[src/rtl/debounce_multi.sv]
// Multi-channel debouncer: per-channel synchroniser and stability counter,
// paced by one shared prescaler tick, with registered edge pulses.
module debounce_multi #(
  parameter int N_CH        = 4,
  parameter int SYNC_STAGES = 2,
  parameter int CNT_W       = 10,
  parameter int PRESCALE_W  = 4
) (
  input  logic             i_clk,
  input  logic             i_rst_n,
  input  logic             i_en,
  input  logic [CNT_W-1:0] i_thresh,
  input  logic [N_CH-1:0]  i_din,
  output logic [N_CH-1:0]  o_dout,
  output logic [N_CH-1:0]  o_onhigh,
  output logic [N_CH-1:0]  o_onlow,
  output logic             o_any
);

  logic [N_CH-1:0]       sync_q [SYNC_STAGES];
  logic [N_CH-1:0]       sync_s;
  logic [PRESCALE_W-1:0] pre_q, pre_d;
  logic                  tick;
  logic [CNT_W-1:0]      cntr_q [N_CH];
  logic [CNT_W-1:0]      cntr_d [N_CH];
  logic [N_CH-1:0]       dout_q, dout_d;
  logic [N_CH-1:0]       onhigh_q, onhigh_d;
  logic [N_CH-1:0]       onlow_q, onlow_d;

  always_ff @(posedge i_clk or negedge i_rst_n) begin
    if (!i_rst_n) begin
      for (int k = 0; k < SYNC_STAGES; k++) sync_q[k] <= '0;
    end else begin
      sync_q[0] <= i_din;
      for (int k = 1; k < SYNC_STAGES; k++) sync_q[k] <= sync_q[k-1];
    end
  end

  assign sync_s = sync_q[SYNC_STAGES-1];

  // One tick per full prescaler revolution; a frozen enable stalls every channel.
  assign pre_d = i_en ? pre_q + PRESCALE_W'(1) : pre_q;
  assign tick  = i_en & (&pre_q);

  always_comb begin
    dout_d   = dout_q;
    onhigh_d = '0;
    onlow_d  = '0;
    cntr_d   = cntr_q;
    for (int i = 0; i < N_CH; i++) begin
      if (sync_s[i] == dout_q[i]) begin
        cntr_d[i] = '0;
      end else if (tick) begin
        // >= lets a lowered threshold commit on the very next tick.
        if (cntr_q[i] >= i_thresh) begin
          dout_d[i]   = sync_s[i];
          cntr_d[i]   = '0;
          onhigh_d[i] = sync_s[i];
          onlow_d[i]  = ~sync_s[i];
        end else begin
          cntr_d[i] = cntr_q[i] + CNT_W'(1);
        end
      end
    end
  end

  always_ff @(posedge i_clk or negedge i_rst_n) begin
    if (!i_rst_n) begin
      pre_q    <= '0;
      dout_q   <= '0;
      onhigh_q <= '0;
      onlow_q  <= '0;
      for (int i = 0; i < N_CH; i++) cntr_q[i] <= '0;
    end else begin
      pre_q    <= pre_d;
      dout_q   <= dout_d;
      onhigh_q <= onhigh_d;
      onlow_q  <= onlow_d;
      for (int i = 0; i < N_CH; i++) cntr_q[i] <= cntr_d[i];
    end
  end

  assign o_dout   = dout_q;
  assign o_onhigh = onhigh_q;
  assign o_onlow  = onlow_q;
  assign o_any    = |{onhigh_q, onlow_q};

endmodule
[config.mk]
export PLATFORM = ihp-sg13g2
export DESIGN_NAME = debounce_multi
export DESIGN_NICKNAME = d
export VERILOG_FILES = /design/src/rtl/debounce_multi.sv
export SDC_FILE = /design/constraint.sdc
export NUM_CORES = 1
export LEC_CHECK = 0
export BUFFER_PORTS_ARGS = -buffer_cell sg13g2_buf_2
export CAP_MARGIN = 40
export CORE_MARGIN = 24
export CORE_UTILIZATION = 40
export DETAILED_ROUTE_END_ITERATION = 8
export GPL_ROUTABILITY_DRIVEN = 0
export PLACE_DENSITY = 0.59
export SLEW_MARGIN = 20
export SYNTH_ARGS = -nofsm -noshare
export SYNTH_HDL_FRONTEND = slang
export SYNTH_SLANG_ARGS = --single-unit
export TNS_END_PERCENT = 50
[constraint.sdc]
create_clock -name i_clk -period 1.3 [get_ports i_clk]
set_input_delay 0.195 -clock i_clk [delete_from_list [all_inputs] [get_ports i_clk]]
set_output_delay 0.195 -clock i_clk [all_outputs]
set_load 0.02 [all_outputs]
==> results of run 1 <==
-- worst max-delay path, delay by kind of cell, from the launching register on --
kind / cells / cell delay, ns
xor+xnor: 1 / 0.11
simple gates: 5 / 0.66
buf+inv: 2 / 0.20
flops: 1 / 0.20
-- registers in the layout (all words and copies together) (netlist names) --
register / flops
o_onhigh: 4
sync_s: 4
o_dout: 4
cntr_q: 40
pre_q: 4
sync_q: 4
o_onlow: 4
-- power by group through the flow --
stage / registers (mW) / logic [mW] / clock network [mW]
finish: 2.86 / 0.383 / 1.46
CTS: 2.86 / 0.322 / 1.50
floorplan: 2.87 / 0.192 / 0
global route: 2.87 / 0.421 / 1.58
global placement: 2.88 / 0.304 / 0
detailed placement: 2.88 / 0.310 / 0
-- area by class of cell --
cell class,instances,share of cell area
Clock buffer,17,0.0504
Inverter,27,0.0189
Multi-Input combinational cell,289,0.402
Sequential cell,64,0.404
Timing Repair Buffer,95,0.124
-- logic make-up after synthesis --
logic type	count (synthesis)	share of synthesized area
muxes	4	0.0112
and+or+nand+nor	179	0.252
xor gates and xnor gates	53	0.119
AOI/OAI and AO/OA	53	0.0895
buffers and inverters	35	0.0448
DFF	64	0.483
-- through the flow --
step	hold slack (ns)	util
after floorplan	0.184	-
after global placement	0.185	0.445
after detailed placement	0.186	0.445
after CTS	0.0889	0.474
after global routing	0.0963	0.490
final	0.110	0.490
-- what timing repair did --
item,4_1_cts,5_1_grt
pin swaps,0,22
setup buffers,2,9
setup endpoints to repair,3,41
endpoints found under the hold margin,4,0
gates resized for setup,0,27
hold buffers,4,0
-- final timing paths --
| kind | start | end | cells past startpoint |
|---|---|---|---|
| max | pre_q[0]$_DFFE_PN0P_ | cntr_q[13]$_DFFE_PN0P_ | 8 |
| min | i_en | pre_q[0]$_DFFE_PN0P_ | 3 |
| max reg2reg | pre_q[0]$_DFFE_PN0P_ | cntr_q[13]$_DFFE_PN0P_ | 8 |
| min reg2reg | sync_q[7]$_DFF_PN0_ | sync_s[3]$_DFF_PN0_ | 0 |
| max in group asynchronous | i_rst_n | o_dout[1]$_DFFE_PN0P_ | 3 |
| min in group asynchronous | i_rst_n | cntr_q[31]$_DFFE_PN0P_ | 1 |
-- metal layers --
layer | up-vias | share of wire | global-route usage
Metal4 | 0 | 0.022 | 0
Metal1 | 1554 | - | -
Metal3 | 41 | 0.43 | 0.0879
Metal5 | - | 0 | 0
Metal2 | 1261 | 0.55 | 0.138
-- layout by cell type, fill, tap and decap left out --
| cell | Yosys | layout |
|---|---|---|
| o21ai_1 | 18 | 18 |
| xnor2_1 | 30 | 30 |
| nor4_1 | 3 | 2 |
| dlygate4sd3_1 | 0 | 4 |
| and3_1 | 4 | 4 |
| dfrbpq_1 | 64 | 60 |
| a221oi_1 | 12 | 12 |
| xor2_1 | 23 | 23 |
| nand2_1 | 17 | 17 |
| nor4_2 | 4 | 5 |
| and4_1 | 1 | 1 |
| buf_1 | 1 | 44 |
| nor2b_1 | 28 | 28 |
| a21oi_2 | 2 | 4 |
| buf_8 | 5 | 25 |
| nor2_1 | 52 | 43 |
| or2_1 | 5 | 5 |
| and2_2 | 1 | 1 |
| nand3b_1 | 4 | 4 |
| a22oi_1 | 1 | 1 |
| buf_4 | 0 | 5 |
| mux2_1 | 4 | 4 |
| and2_1 | 9 | 9 |
| nand2b_2 | 0 | 2 |
| dfrbpq_2 | 0 | 4 |
| nor2_2 | 5 | 14 |
| nor3_1 | 4 | 4 |
| inv_1 | 27 | 27 |
| a21oi_1 | 14 | 12 |
| buf_2 | 2 | 34 |
| nand3_1 | 16 | 16 |
| nand2b_1 | 15 | 13 |
| nor3_2 | 3 | 3 |
| nand4_1 | 8 | 8 |
| a21o_1 | 6 | 6 |
==> qor.yml, run 1 <==
status: "complete, but fails checks"
violations: "max-fanout violations"
cp_slowest_stage_delay_ns: 0.20
final_net_count: 511
grt_pass1_vias: 3038
grt_pass1_wl_mm: 19.3
place_ws_ns: -0.0759
cts_tree: "built"
syn_area_per_cell_um2: 16.7
yosysWarningCount: 1
grt_antenna_before_repair: 0
synthFlopType: "dfrbpq_1"
vias: 2856
wl_metal3_mm: 5.08
clock_latency_ns: 0.33
multi_input_area_mm2: 0.00312
core_mm2: 0.0159
hold_violations: 0
clock.fmax_mhz: 779
swShare: 0.168
synth_common_cells: "dfrbpq_1 (64), nor2_1 (52), xnor2_1 (30)"
relSlewSlack: 0.902
cts_buffers: 17
cts_num_sinks: 64
die_y_um: 175
clk_pin_slew_ns: 0.03
wl_metal4_um: 267
finalWirelength_mm: 11.9
drv_slew: 0
syn_inst: 388
drv_fanout: 1
min_period_over_period: 0.987
n_fill_cell: 934
ys_seq_area_frac: 0.483
critPathSlowestCell: "dfrbpq_2"
cp.arrival_ns: 1.50
ios: 30
rsz0062_at_grt: "true"
endpoint_kind: "flop"
p_clk_frac: 0.311
synth_top_cell_by_area: "dfrbpq_1"
nWellTaps: 0
ant_nets: 0
drive_gt1_frac: 0.197
ir_drop_mv: 11.9
setup_viol: 0
min_period_ns: 1.28
yosys_register_bits: 64
setup_slack_ns: 0.0168
start_util: 0.409
antenna_cells: 0
synth_cell_types: 31
syn_nets: 405
syn-cell-area_mm2: 0.00648
yosysMostFrequentCell: "dfrbpq_1"
netlist_top_cells_area: "dfrbpq_1 (48%), xnor2_1 (6.7%), nor2_1 (5.8%), xor2_1 (5.1%), nor2b_1 (3.9%)"
dr.first_iter.drc_count: 109
design_area_mm2: 0.00777
power_frac_comb: 0.081
p_seq_frac: 0.608
fin_worst_skew_ns: 0.00486
routedLengthmetal2_mm: 6.55
via_per_inst: 5.80
drc_errors: 0
cpMostUsedCell: "buf_8"
p_int_mw: 3.92
dp.cells: 461
detailed_place.area_mm2: 0.00706
crit_type: "reg -> reg"
wl_per_cell_um: 24.2
die_width_um: 175
h-tree-depth: 4
drv_cap: 0
grt_max_degree: 17
cts_buffer_depth: 2
r2r_setup_slack_ns: 0.02
synth_top_area_share: 0.483
path_cells: "and4_1 -> buf_8 -> and2_2 -> buf_8 -> nand3_1 -> or2_1 -> xor2_1 -> nor2_2"
cp.required_ns: 1.51
cts_root_buf: "buf_4"
grt_overflow: 0
area_delta_synth_final_pct: 19.8
fin_setup_tns_ns: 0
num_rows: 33
p_per_area_mw_per_mm2: 606
port_buffers: 29
fin_cells: 492
drt_first_pass_iters: 4
dieArea_mm2: 0.0307
leakage_nw: 548
switching_power_mw: 0.789
track_usage: 0.0551
path_max_fanout: 7
start_kind: "flop"
worst_pin_slew_ns: 0.246
finalPower_mw: 4.71
hp-class: "in -> reg"
seq_area_mm2: 0.00314
dp_hpwl_mm: 9.16
No activity file was read; power rests on OpenSTA's default activity.
==> run 2, diff against run 1 <==
--- a/config.mk
+++ b/config.mk
@@ -7,11 +7,13 @@
 export LEC_CHECK = 0
 export BUFFER_PORTS_ARGS = -buffer_cell sg13g2_buf_2
 export CAP_MARGIN = 40
+export CELL_PAD_IN_SITES_DETAIL_PLACEMENT = 2
+export CELL_PAD_IN_SITES_GLOBAL_PLACEMENT = 2
 export CORE_MARGIN = 24
 export CORE_UTILIZATION = 40
 export DETAILED_ROUTE_END_ITERATION = 8
 export GPL_ROUTABILITY_DRIVEN = 0
-export PLACE_DENSITY = 0.59
+export PLACE_DENSITY = 0.81
 export SLEW_MARGIN = 20
 export SYNTH_ARGS = -nofsm -noshare
 export SYNTH_HDL_FRONTEND = slang
==> qor.yml, run 2 (synthesized netlist as in run 1, its figures left out) <==
nWellTaps: 0
startpoint: "cntr_q[9]$_DFFE_PN0P_"
track_usage: 0.0672
p_int_mw: 3.91
final_common_cell: "dfrbpq_1"
hold_violations: 0
design_area_mm2: 0.00790
p_seq_frac: 0.602
status: "complete, but fails checks"
top_register: "cntr_q"
critical_path.endpoint: "o_dout[3]$_DFFE_PN0P_"
antenna_cells: 0
cp.required_ns: 1.52
hp-class: "in -> reg"
hold_ws_ns: 0.102
cts_root_buf: "buf_4"
drv_cap: 0
h-tree-depth: 4
cts_tree: "built"
drive_gt1_frac: 0.209
die_width_um: 175
r2r_setup_slack_ns: 0.03
relSlewSlack: 0.904
setup_viol: 0
setup_slack_ns: 0.0350
via_per_inst: 6.00
drv_slew: 0
endpoint_kind: "flop"
p_clk_frac: 0.315
place_ws_ns: -0.0876
cts_buffers: 17
path_cells: "xor2_1 -> nor4_2 -> buf_2 -> buf_1 -> nand3b_1 -> a21oi_2 -> mux2_1"
p_per_area_mw_per_mm2: 601
final_net_count: 525
violations: "max-fanout violations"
ant_nets: 0
path_max_fanout: 3
dieArea_mm2: 0.0307
leakage_nw: 531
clock_latency_ns: 0.34
cp.arrival_ns: 1.48
fin_worst_skew_ns: 0.00902
vias: 3037
dr.first_iter.drc_count: 134
grt_pass1_wl_mm: 23.4
detailed_place.area_mm2: 0.00725
die_y_um: 175
drv_fanout: 1
ir_drop_mv: 8.25
dp.cells: 476
clock.fmax_mhz: 791
min_period_ns: 1.27
min_period_over_period: 0.973
wl_per_cell_um: 29.1
cts_buffer_depth: 2
critPathSlowestCell: "nor4_2"
fin_cells: 506
start_util: 0.409
min_from: "i_en"
num_rows: 33
drt_first_pass_iters: 4
port_buffers: 29
power_frac_comb: 0.084
grt_overflow: 0
rsz0062_at_grt: "true"
start_kind: "flop"
cts_num_sinks: 64
area_delta_synth_final_pct: 21.8
largest_reg_flops: 40
grt_antenna_before_repair: 0
core_mm2: 0.0159
worst_pin_slew_ns: 0.242
grt_pass1_vias: 3433
dp_hpwl_mm: 11.1
drc_errors: 0
clk_pin_slew_ns: 0.03
grt_max_degree: 17
swShare: 0.176
switching_power_mw: 0.836
ios: 30
final_cell_mix: "dfrbpq_1 (57), buf_1 (56), nor2_1 (45)"
cp_slowest_stage_delay_ns: 0.20
timing.rr.end: "o_dout[3]$_DFFE_PN0P_"
worstReg2RegStart: "cntr_q[9]$_DFFE_PN0P_"
crit_type: "reg -> reg"
rr_worst_depth: 7
finalWirelength_mm: 14.7
[run 2: cell types whose count changed in the layout (fill, tap and decap cells not counted), moves of 2 or more]
cell | previous run | this run
nor2_1 | 43 | 45
dfrbpq_2 | 4 | 7
dfrbpq_1 | 60 | 57
nor2_2 | 14 | 12
buf_2 | 34 | 36
buf_1 | 44 | 56
[run 2: worst max-delay path, delay by kind of cell (launching register included)]
family | cells | cell delay [ns]
compound gates | 1 | 0.13
xor+xnor | 1 | 0.10
buf+inv | 2 | 0.18
flops | 1 | 0.19
mux | 1 | 0.17
simple gates | 2 | 0.37
[run 2: how the worst min path moves through the flow]
| stage | endpoint | slack (ns) | cells after the start |
|---|---|---|---|
| floorplan | sync_s[0]$_DFF_PN0_ | 0.18 | 0 |
| global placement | sync_s[0]$_DFF_PN0_ | 0.18 | 0 |
| detailed placement | sync_s[0]$_DFF_PN0_ | 0.19 | 0 |
| CTS | pre_q[0]$_DFFE_PN0P_ | 0.09 | 3 |
| global route | pre_q[0]$_DFFE_PN0P_ | 0.08 | 3 |
| finish | pre_q[0]$_DFFE_PN0P_ | 0.10 | 3 |
[run 2: layout make-up]
cell class	instances	area, um2
fill	1011	7970
sequential	64	3150
multi-input combinational	289	3140
timing repair buffer	109	1070
clock buffer	17	392
inverter	27	149
[run 2: per-layer routing]
metal / track usage / wire [um] / part of all wire / vias up
Metal5: 0 / 0 / 0 / -
Metal4: 0 / 169 / 0.011 / 0
Metal3: 0.101 / 5820 / 0.40 / 20
Metal2: 0.176 / 8750 / 0.59 / 1428
Metal1: - / - / - / 1589
[run 2: metrics by stage]
stage	util	total power, mW	setup TNS [ns]
floorplan	-	3.06	0
global placement	0.457	3.21	-0.0776
detailed placement	0.457	3.23	-0.611
CTS	0.488	4.75	0
global route	0.498	4.90	-0.373
finish	0.498	4.75	0
[run 2: power by group through the flow]
| stage | sequential, mW | combinational (mW) | clock, mW |
|---|---|---|---|
| floorplan | 2.87 | 0.192 | 0 |
| global placement | 2.87 | 0.333 | 0 |
| detailed placement | 2.88 | 0.349 | 0 |
| CTS | 2.85 | 0.372 | 1.52 |
| global route | 2.86 | 0.436 | 1.61 |
| finish | 2.85 | 0.397 | 1.49 |
[run 2: what timing repair did]
item | CTS | global route
hold endpoints to repair | 4 | 0
resized for setup | 2 | 25
cloned | 0 | 0
setup buffers | 2 | 7
endpoints found under the setup margin | 7 | 48
pin swaps | 1 | 21
hold buffers | 4 | 0
